## src/rtl/generation_controller_pkg.sv

```systemverilog
// Shared types and constants for the Conway generation controller.
package generation_controller_pkg;

    // Controller states; the values are also the STATE debug encoding.
    typedef enum logic [2:0] {
        ST_IDLE   = 3'd0,
        ST_ARMED  = 3'd1,
        ST_WAIT   = 3'd2,
        ST_SETTLE = 3'd3,
        ST_COMMIT = 3'd4,
        ST_HALTED = 3'd5
    } gen_state_e;

    // The grid calculator needs at least one cycle after LOAD_RUN rises.
    localparam int CALC_LATENCY_MIN = 1;

    // Debug encoding of a state for the STATE port.
    function automatic logic [2:0] state_code(gen_state_e s);
        return 3'(s);
    endfunction

endpackage

```

## src/rtl/generation_controller_step_timer.sv

```systemverilog
// Loadable down-counter shared by the WAIT and SETTLE phases.
// expire is high while the count sits at 1 (the last cycle of a phase).
module step_timer #(
    parameter int W = 16
) (
    input  logic         CLK,
    input  logic         RESET,
    input  logic         load,
    input  logic [W-1:0] load_val,
    input  logic         en,
    output logic         expire
);

    logic [W-1:0] count;

    // Load takes priority; otherwise count down while enabled, never below 0.
    always_ff @(posedge CLK or negedge RESET) begin
        if (!RESET)                   count <= '0;
        else if (load)                count <= load_val;
        else if (en && count != '0)   count <= count - 1'b1;
    end

    assign expire = (count == W'(1));

endmodule

```

## src/rtl/generation_controller.sv

```systemverilog
// Sequences the Conway system memory through load and run modes.
// Optional feature macro: GENCTRL_STABLE_HALT_EN (halt when the next grid
// equals the current one).
module generation_controller
    import generation_controller_pkg::*;
#(
    parameter int DATA_SIZE    = 64,
    parameter int PERIOD_WIDTH = 16,
    parameter int GEN_WIDTH    = 16,
    parameter int CALC_LATENCY = 2
) (
    input  logic                    CLK,
    input  logic                    RESET,
    input  logic                    LOAD_VALID,
    output logic                    LOAD_READY,
    input  logic                    START,
    input  logic                    STOP,
    input  logic                    SINGLE_STEP,
    input  logic [PERIOD_WIDTH-1:0] PERIOD,
    input  logic [GEN_WIDTH-1:0]    GEN_LIMIT,
    output logic                    WRITE_ENABLE,
    output logic                    LOAD_RUN,
    output logic                    BUSY,
    output logic                    DONE,
    output logic [GEN_WIDTH-1:0]    GEN_COUNT,
    output logic [2:0]              STATE
`ifdef GENCTRL_STABLE_HALT_EN
    ,
    input  logic [DATA_SIZE-1:0]    GRID_IN,
    input  logic [DATA_SIZE-1:0]    MEM_OUT,
    output logic                    STABLE
`endif
);

    if (CALC_LATENCY < CALC_LATENCY_MIN || DATA_SIZE < 1) begin : g_param_check
        $error("generation_controller: CALC_LATENCY must be >= 1 and DATA_SIZE >= 1");
    end

    gen_state_e state, state_n;
    logic [PERIOD_WIDTH-1:0] period_eff, tmr_val;
    logic [GEN_WIDTH-1:0] cnt_inc;
    logic tmr_load, tmr_en, tmr_expire;
    logic clr_cnt, inc_cnt, done_n, stop_set, flags_clr, single_set;
    logic stop_flag, single_flag, stable_hit, stable_set;

    assign period_eff = (PERIOD == '0) ? PERIOD_WIDTH'(1) : PERIOD;
    assign cnt_inc    = (&GEN_COUNT) ? GEN_COUNT : GEN_COUNT + 1'b1;

`ifdef GENCTRL_STABLE_HALT_EN
    assign stable_hit = (GRID_IN == MEM_OUT);
`else
    assign stable_hit = 1'b0;
`endif

    step_timer #(.W(PERIOD_WIDTH)) u_timer (
        .CLK      (CLK),
        .RESET    (RESET),
        .load     (tmr_load),
        .load_val (tmr_val),
        .en       (tmr_en),
        .expire   (tmr_expire)
    );

    // State register.
    always_ff @(posedge CLK or negedge RESET) begin
        if (!RESET) state <= ST_IDLE;
        else        state <= state_n;
    end

    // Next-state and per-cycle control decode.
    always_comb begin
        state_n    = state;
        tmr_load   = 1'b0;
        tmr_val    = '0;
        tmr_en     = 1'b0;
        clr_cnt    = 1'b0;
        inc_cnt    = 1'b0;
        done_n     = 1'b0;
        stop_set   = 1'b0;
        flags_clr  = 1'b0;
        single_set = 1'b0;
        stable_set = 1'b0;
        case (state)
            ST_IDLE, ST_HALTED: begin
                if (LOAD_VALID) begin
                    state_n   = ST_ARMED;
                    clr_cnt   = 1'b1;
                    flags_clr = 1'b1;
                end else if (state == ST_HALTED && STOP) begin
                    state_n = ST_ARMED;
                end
            end
            ST_ARMED: begin
                if (LOAD_VALID) begin
                    clr_cnt   = 1'b1;
                    flags_clr = 1'b1;
                end else if (STOP) begin
                    state_n = ST_ARMED;
                end else if (START) begin
                    state_n  = ST_WAIT;
                    tmr_load = 1'b1;
                    tmr_val  = period_eff;
                end else if (SINGLE_STEP) begin
                    state_n    = ST_SETTLE;
                    single_set = 1'b1;
                    tmr_load   = 1'b1;
                    tmr_val    = PERIOD_WIDTH'(CALC_LATENCY);
                end
            end
            ST_WAIT: begin
                if (STOP) begin
                    state_n = ST_ARMED;
                end else if (tmr_expire) begin
                    state_n  = ST_SETTLE;
                    tmr_load = 1'b1;
                    tmr_val  = PERIOD_WIDTH'(CALC_LATENCY);
                end else begin
                    tmr_en = 1'b1;
                end
            end
            ST_SETTLE: begin
                // A pause request is deferred so the generation is never torn.
                stop_set = STOP;
                if (tmr_expire) state_n = ST_COMMIT;
                else            tmr_en  = 1'b1;
            end
            ST_COMMIT: begin
                inc_cnt   = 1'b1;
                flags_clr = 1'b1;
                if (stable_hit) begin
                    state_n    = ST_HALTED;
                    done_n     = 1'b1;
                    stable_set = 1'b1;
                end else if (GEN_LIMIT != '0 && cnt_inc == GEN_LIMIT) begin
                    state_n = ST_HALTED;
                    done_n  = 1'b1;
                end else if (single_flag || stop_flag) begin
                    state_n = ST_ARMED;
                end else begin
                    state_n  = ST_WAIT;
                    tmr_load = 1'b1;
                    tmr_val  = period_eff;
                end
            end
            default: state_n = ST_IDLE;
        endcase
    end

    // Generation count, done pulse and pause/single-step flags.
    always_ff @(posedge CLK or negedge RESET) begin
        if (!RESET) begin
            GEN_COUNT   <= '0;
            DONE        <= 1'b0;
            stop_flag   <= 1'b0;
            single_flag <= 1'b0;
        end else begin
            DONE <= done_n;
            if (clr_cnt)      GEN_COUNT <= '0;
            else if (inc_cnt) GEN_COUNT <= cnt_inc;
            if (flags_clr) begin
                stop_flag   <= 1'b0;
                single_flag <= 1'b0;
            end else begin
                if (stop_set)   stop_flag   <= 1'b1;
                if (single_set) single_flag <= 1'b1;
            end
        end
    end

`ifdef GENCTRL_STABLE_HALT_EN
    // STABLE latches on a stable-grid halt and clears on the next load.
    always_ff @(posedge CLK or negedge RESET) begin
        if (!RESET)          STABLE <= 1'b0;
        else if (clr_cnt)    STABLE <= 1'b0;
        else if (stable_set) STABLE <= 1'b1;
    end
`else
    logic unused_stable;
    assign unused_stable = stable_set;
`endif

    assign LOAD_READY   = (state == ST_IDLE) || (state == ST_ARMED) || (state == ST_HALTED);
    assign LOAD_RUN     = (state == ST_WAIT) || (state == ST_SETTLE) || (state == ST_COMMIT);
    assign BUSY         = LOAD_RUN;
    assign WRITE_ENABLE = (LOAD_READY & LOAD_VALID) | (state == ST_COMMIT);
    assign STATE        = state_code(state);

endmodule

```

## config.mk

```make
export PLATFORM = asap7
export DESIGN_NAME = generation_controller
export DESIGN_NICKNAME = d
export VERILOG_FILES = /design/src/rtl/generation_controller_pkg.sv /design/src/rtl/generation_controller_step_timer.sv /design/src/rtl/generation_controller.sv
export SDC_FILE = /design/constraint.sdc
export NUM_CORES = 1
export LEC_CHECK = 0
export ABC_AREA = 1
export BUFFER_PORTS_ARGS = -buffer_cell BUFx2_ASAP7_75t_R
export CELL_PAD_IN_SITES_DETAIL_PLACEMENT = 1
export CELL_PAD_IN_SITES_GLOBAL_PLACEMENT = 2
export CORE_UTILIZATION = 38
export CORNER = TC
export CTS_BUF_LIST = BUFx8_ASAP7_75t_R
export CTS_CLUSTER_SIZE = 20
export DETAILED_ROUTE_END_ITERATION = 8
export HOLD_SLACK_MARGIN = 10.0
export PLACE_DENSITY_LB_ADDON = 0.1
export SKIP_LAST_GASP = 1
export SYNTH_ARGS = -nofsm -noshare
export SYNTH_HDL_FRONTEND = slang
export SYNTH_SLANG_ARGS = --single-unit
```

## constraint.sdc

```tcl
# times in ps, capacitances in fF
create_clock -name CLK -period 523 [get_ports CLK]
set_input_delay 52.3 -clock CLK [delete_from_list [all_inputs] [get_ports CLK]]
set_output_delay 52.3 -clock CLK [all_outputs]
set_load 2 [all_outputs]
```

# Yosys cells after proc, flatten, opt, wreduce, memory -nomap -nowiden
# Cells that the tools add are included.
[totals]
reg_bits = 38
elab_cells = 96
out_inout_bits = 24
[op_classes]
n_reduce_logical = 20
n_addsub = 2
n_eq_ne = 12
bitwise_logic = 2
mux = 54
[ops]
columns = ["cell", "n"]
rows = [
  ["$mux W16", 11],
  ["$pmux W16 S3", 1],
  ["$reduce_bool A16 Y1", 2],
  ["$mux W3", 10],
  ["$mux W1", 24],
  ["$add A16 B1 Y16 const B", 1],
  ["$eq A16 B1 Y1 const B", 1],
  ["$eq A16 B16 Y1", 1],
  ["$logic_not A16 Y1", 1],
  ["$reduce_and A16 Y1", 1],
  ["$sub A16 B1 Y16 const B", 1],
  ["$pmux W3 S5", 1],
  ["$mux W2", 4],
  ["$reduce_bool A2 Y1", 4],
  ["$eq A3 B2 Y1 const B", 2],
  ["$eq A3 B3 Y1 const B", 2],
  ["$ne A3 B3 Y1 const B", 2],
  ["$logic_or A1 B1 Y1", 5],
  ["$reduce_and A5 Y1", 1],
  ["$ne A2 B2 Y1 const B", 2],
  ["$ne A4 B4 Y1 const B", 1],
  ["$pmux W1 S2", 2],
  ["$eq A3 B1 Y1 const B", 1],
  ["$logic_and A1 B1 Y1", 3],
  ["6 further kinds", 6],
]

# Logic depth before layout (Yosys ltp)
[depth]
depth_word = 7
ltp_mapped = 18
depth_no_buf = 16

# Cells and area by module
# A second synthesis with hierarchy kept.
[hier_totals]
hier_cells = 502
area_unflattened_um2 = 59.166
[modules_own_cells]
columns = ["mod", "area_each_um2", "n_inst", "cells_each", "seq_area_each_um2"]
rows = [
  ["generation_controller", 39.206, 1, 341, 8.340],
  ["step_timer", 19.960, 1, 161, 6.065],
]

# Least setup slack after synthesis
# Ideal clock, no wire load.
[synth_path]
path_kind = "flip-flop to flip-flop"
startpoint = "register GEN_COUNT[0]"
endpoint = "register u_timer.count[13]"
path_buffers = 1
stages_incl_launch_ff = 16
arrival_ps = 443.4
setup_time_ps = 24.8
setup_slack_ps = 54.8
path_cell_list = "DFFASRHQNx1 -> NOR2x2 -> NAND2x2 -> NOR2x2 -> NAND2x2 -> NAND2x1 -> XOR2x2 -> NOR2x1 -> NAND2x1 -> NOR2x2 -> NAND3x1 -> NAND3x1 -> NAND2x2 -> BUFx6f -> NAND2x1 -> AOI21x1"
[synth_via]
elab_chain_cells = 7
[synth_lines]
columns = ["element", "line", "text"]
rows = [
  ["start: declaration", "generation_controller.sv:25", "output logic [GEN_WIDTH-1:0] GEN_COUNT,"],
  ["start signal: assignment", "generation_controller.sv:159", "else if (inc_cnt) GEN_COUNT <= cnt_inc;"],
  ["$add A16 B1 Y16 or $reduce_and A16 Y1 (tied branches)", "generation_controller.sv:47", "assign cnt_inc = (&GEN_COUNT) ? GEN_COUNT : GEN_COUNT + 1'b1;"],
  ["$mux W16 *", "generation_controller.sv:47", ""],
  ["$eq A16 B16 Y1 *", "generation_controller.sv:134", "end else if (GEN_LIMIT != '0 && cnt_inc == GEN_LIMIT) begin"],
  ["$logic_and A1 B1 Y1 *", "generation_controller.sv:134", ""],
  ["$mux W16 or $mux W1 (tied branches)", "generation_controller.sv:134", ""],
  ["$pmux W16 S3 or $pmux W1 S3 (tied branches)", "generation_controller.sv:83", "case (state)"],
  ["$mux W16 or $reduce_bool A2 Y1 (tied branches)", "-", ""],
  ["end signal: assignment", "generation_controller_step_timer.sv:19", "else if (load) count <= load_val;"],
  ["end signal: assignment", "generation_controller_step_timer.sv:20", "else if (en && count != '0) count <= count - 1'b1;"],
  ["end: declaration", "generation_controller_step_timer.sv:14", "logic [W-1:0] count;"],
]
# Every way passes the cells marked *; elsewhere a longest branch is shown, timed or not.
# A chain may end at the register's enable or synchronous reset.

# Worst setup path after layout
[layout_path]
startpoint = "register GEN_COUNT[6]"
endpoint = "register u_timer.count[4]"
# Same word-level chain as after synthesis.

==> out/metrics.yaml <==
global_route:
  grt_max_degree: 39
  grt_pass1_vias: 4278
  grt_overflow: 0
  grt_first_pass_wirelength_mm: 2.32
  track_usage_pct: 9.47
timing:
  period_needed_ps: 501
  fmaxAchievable_mhz: 2000
  worst_pin_slew_ps: 189
  fin_setup_tns_ps: 0
  whs_ps: 23.8
  hold_viol_final: 0
  relSlewSlack_pct: 41.0
  final_max_slew_viol_count: 0
  finalSetupViolCount: 0
  finClkSkew_ps: 2.81
  finalCritPeriodShare_pct: 95.8
  rsz0062_at_grt: "no"
power:
  netSwitchingFraction_pct: 47.1
  peakVddDrop_mv: 1.97
  p_leak_uw: 0.0474
  sequentialPowerShare_pct: 25.3
  p_total_uw: 554
  clkPwrFrac_pct: 13.0
  p_comb_share_pct: 61.6
  p_per_area_nw_per_um2: 8400
  p_switching_uw: 261
  internal-power_uw: 293
clock_network:
  cts.htree.levels: 2
  cts_tree: "done"
  cts_resized: 0
  cts_setup_buffers: 0
  numCtsBuffers: 5
  cts.path.max_buffers: 2
  postCtsHoldBufs: 0
  numClockSinks: 38
  cts_root_buf: "BUFx8"
  clk_pin_slew_ps: 17
  clk_latency_ps: 50
cells_and_area:
  diodes: 0
  final_cell_mix: "INVx1, NOR2x1, BUFx2, NAND2x1, AOI21x1"
  layout_commonest_cell: "INVx1"
  final_cells: 675
  area_growth_pct: 17.7
  fillers: 1048
  drive_above_1_share_pct: 24.2
  nNetsFinal: 625
logic_synthesis:
  synth_cell_types: 32
  synth_fa_ha_area_share_pct: 0
  synth_top_area_cell: "DFFASRHQNx1"
  synth_xor_area_share_pct: 6.58
  ys_top_cells_by_area: "DFFASRHQNx1, NOR2x1, AOI21x1"
  synth_compound_area_share_pct: 20.8
  syn_avg_cell_area_um2: 0.117
  ys_warn_count: 1
  synth_comb_area_leader: "simple AND/OR/NAND/NOR gates"
  syn_area_um2: 56.1
  synthCells: 479
  synth-simple-area-share_pct: 38.8
  ys_seq_area_share_pct: 25.7
  yosys_register_bits: 38
  async_reset_ff_share_pct: 100
  yosysTopAreaCellShare_pct: 25.7
  synth_flop_cell: "DFFASRHQNx1"
route:
  routed_wl_mm: 1.50
  wl_per_cell_um: 2.22
  drcViolationCount: 0
  m3WireLength_um: 660
  drt-vias-per-instance: 6.69
  drt-m2-wl_um: 692
  m4_length_um: 109
  first_pass_iters: 3
  drtIter0Drc: 56
  antenna_left: 0
  num_vias: 4515
die:
  start_util_pct: 39.0
  dieHeight_um: 14.1
  pin_count: 62
  num_rows: 44
  die_w_um: 14.1
  die-area_um2: 200
  core_um2: 144
place:
  place.gp.congestion: 0.576
  place_inst: 668
  portBuffers: 61
  hpwl_mm: 1.22
critical_path:
  path_common_cell: "NAND2x1"
  cp-end-kind: "flop"
  crit_family: "simple AND/OR/NAND/NOR gates"
  crit_slowest_cell: "DFFASRHQNx1"
  worstPathRequired_ps: 554
  cp_max_fo: 21
  startpoint_type: "flop"
  crit_path_max_incr_delay_ps: 75
  crit_arrival_ps: 532
  path_cells: "NOR2x1 -> NAND2x1 -> NOR2x2 -> NAND2x2 -> NAND2x1 -> XOR2x2 -> NOR2x1 -> NAND2x1 -> NOR2x2 -> INVx1 -> OAI21x1 -> OAI21x1 -> BUFx4 -> NOR3x1 -> AOI21x1"
  crit_type: "flop to flop"
  critical_path_buf_inv_count: 2
min_path:
  hp-class: "input pin to flop"
status:
  outcome: "completed"
run:
  drv_cap: 0
## synth_stat cells, types with 6 or more instances
library cell and number:
AND2x2 21, AND3x1 21, AND4x1 8, AO21x1 20, AOI21x1 42, DFFASRHQNx1 38, INVx1 80, NAND2x1 49
NAND3x1 10, NOR2x1 76, NOR3x1 8, OAI21x1 23, OR3x1 6, OR4x1 8, XOR2x2 23
## state kept, by name, summed over array words and instances (netlist names)
name	count
GEN_COUNT	16
u_timer.count	16
STATE	3
DONE	1
single_flag	1
stop_flag	1
## through the flow
step	util, %	setup WS, ps	area (um2)
global route	45.9	0.996	66.0
finish	45.9	21.9	66.0
floorplan	-	54.8	57.7
CTS	45.9	21.7	66.0
global placement	45.2	27.5	64.9
detailed placement	45.2	21.6	64.9
## cell families after synthesis
kind of cell	after synthesis
AND/OR/NAND/NOR	223
XOR/XNOR	23
AO/OA/AOI/OAI	103
flip-flops	38
buffers and inverters	91
other	1
## routing by layer
layer | GRT usage, % | part of all wire [%] | vias up
M1 | - | - | 1737
M2 | 24.8 | 46 | 2513
M3 | 17.1 | 44 | 230
M4 | 2.42 | 7.3 | 35
M5 | 1.98 | 2.3 | 0
M6 | 0 | 0 | 0
M7 | 0 | 0 | -
## path summary, 6_finish.rpt
path                               from           endpoint  slack [ps]  cells after the start
min in group asynchronous         RESET      GEN_COUNT[11]          35                      1
max                        GEN_COUNT[6]   u_timer.count[4]          22                     15
max in group asynchronous         RESET   u_timer.count[4]         448                      1
min reg2reg                 single_flag        single_flag          57                      1
max reg2reg                GEN_COUNT[6]   u_timer.count[4]          22                     15
min                          PERIOD[11]  u_timer.count[11]          24                      3
## final cells by class
class / instances / area [um2] / share of cell area [%]
well taps: 88 / 2.57 / 3.89
tie cells: 38 / 1.66 / 2.52
clock buffers: 6 / 1.05 / 1.59
flip-flops and latches: 38 / 14.4 / 21.8
clock inverters: 1 / 0.0729 / 0.110
repair buffers: 74 / 5.60 / 8.48
inverters: 81 / 3.57 / 5.41
multi-input cells: 349 / 37.1 / 56.2
## power groups by stage
| stage | sequential [uW] | combinational [uW] | clock (uW) |
|---|---|---|---|
| 6_report | 140 | 342 | 72.3 |
| 5_1_grt | 143 | 361 | 76.7 |
| 4_1_cts | 141 | 344 | 73.7 |
| 3_5_place_dp | 142 | 343 | 0 |
| 3_3_place_gp | 142 | 340 | 0 |
| 2_1_floorplan | 140 | 285 | 0 |
## worst register-to-register path, delay by kind of cell, from the launching register on
kind | cells | stage delay [ps]
AO/OA/AOI/OAI | 3 | 45
flip-flops | 1 | 75
AND/OR/NAND/NOR | 9 | 254
XOR/XNOR | 1 | 44
buffers and inverters | 2 | 66
No activity file was read; power rests on OpenSTA's default activity.
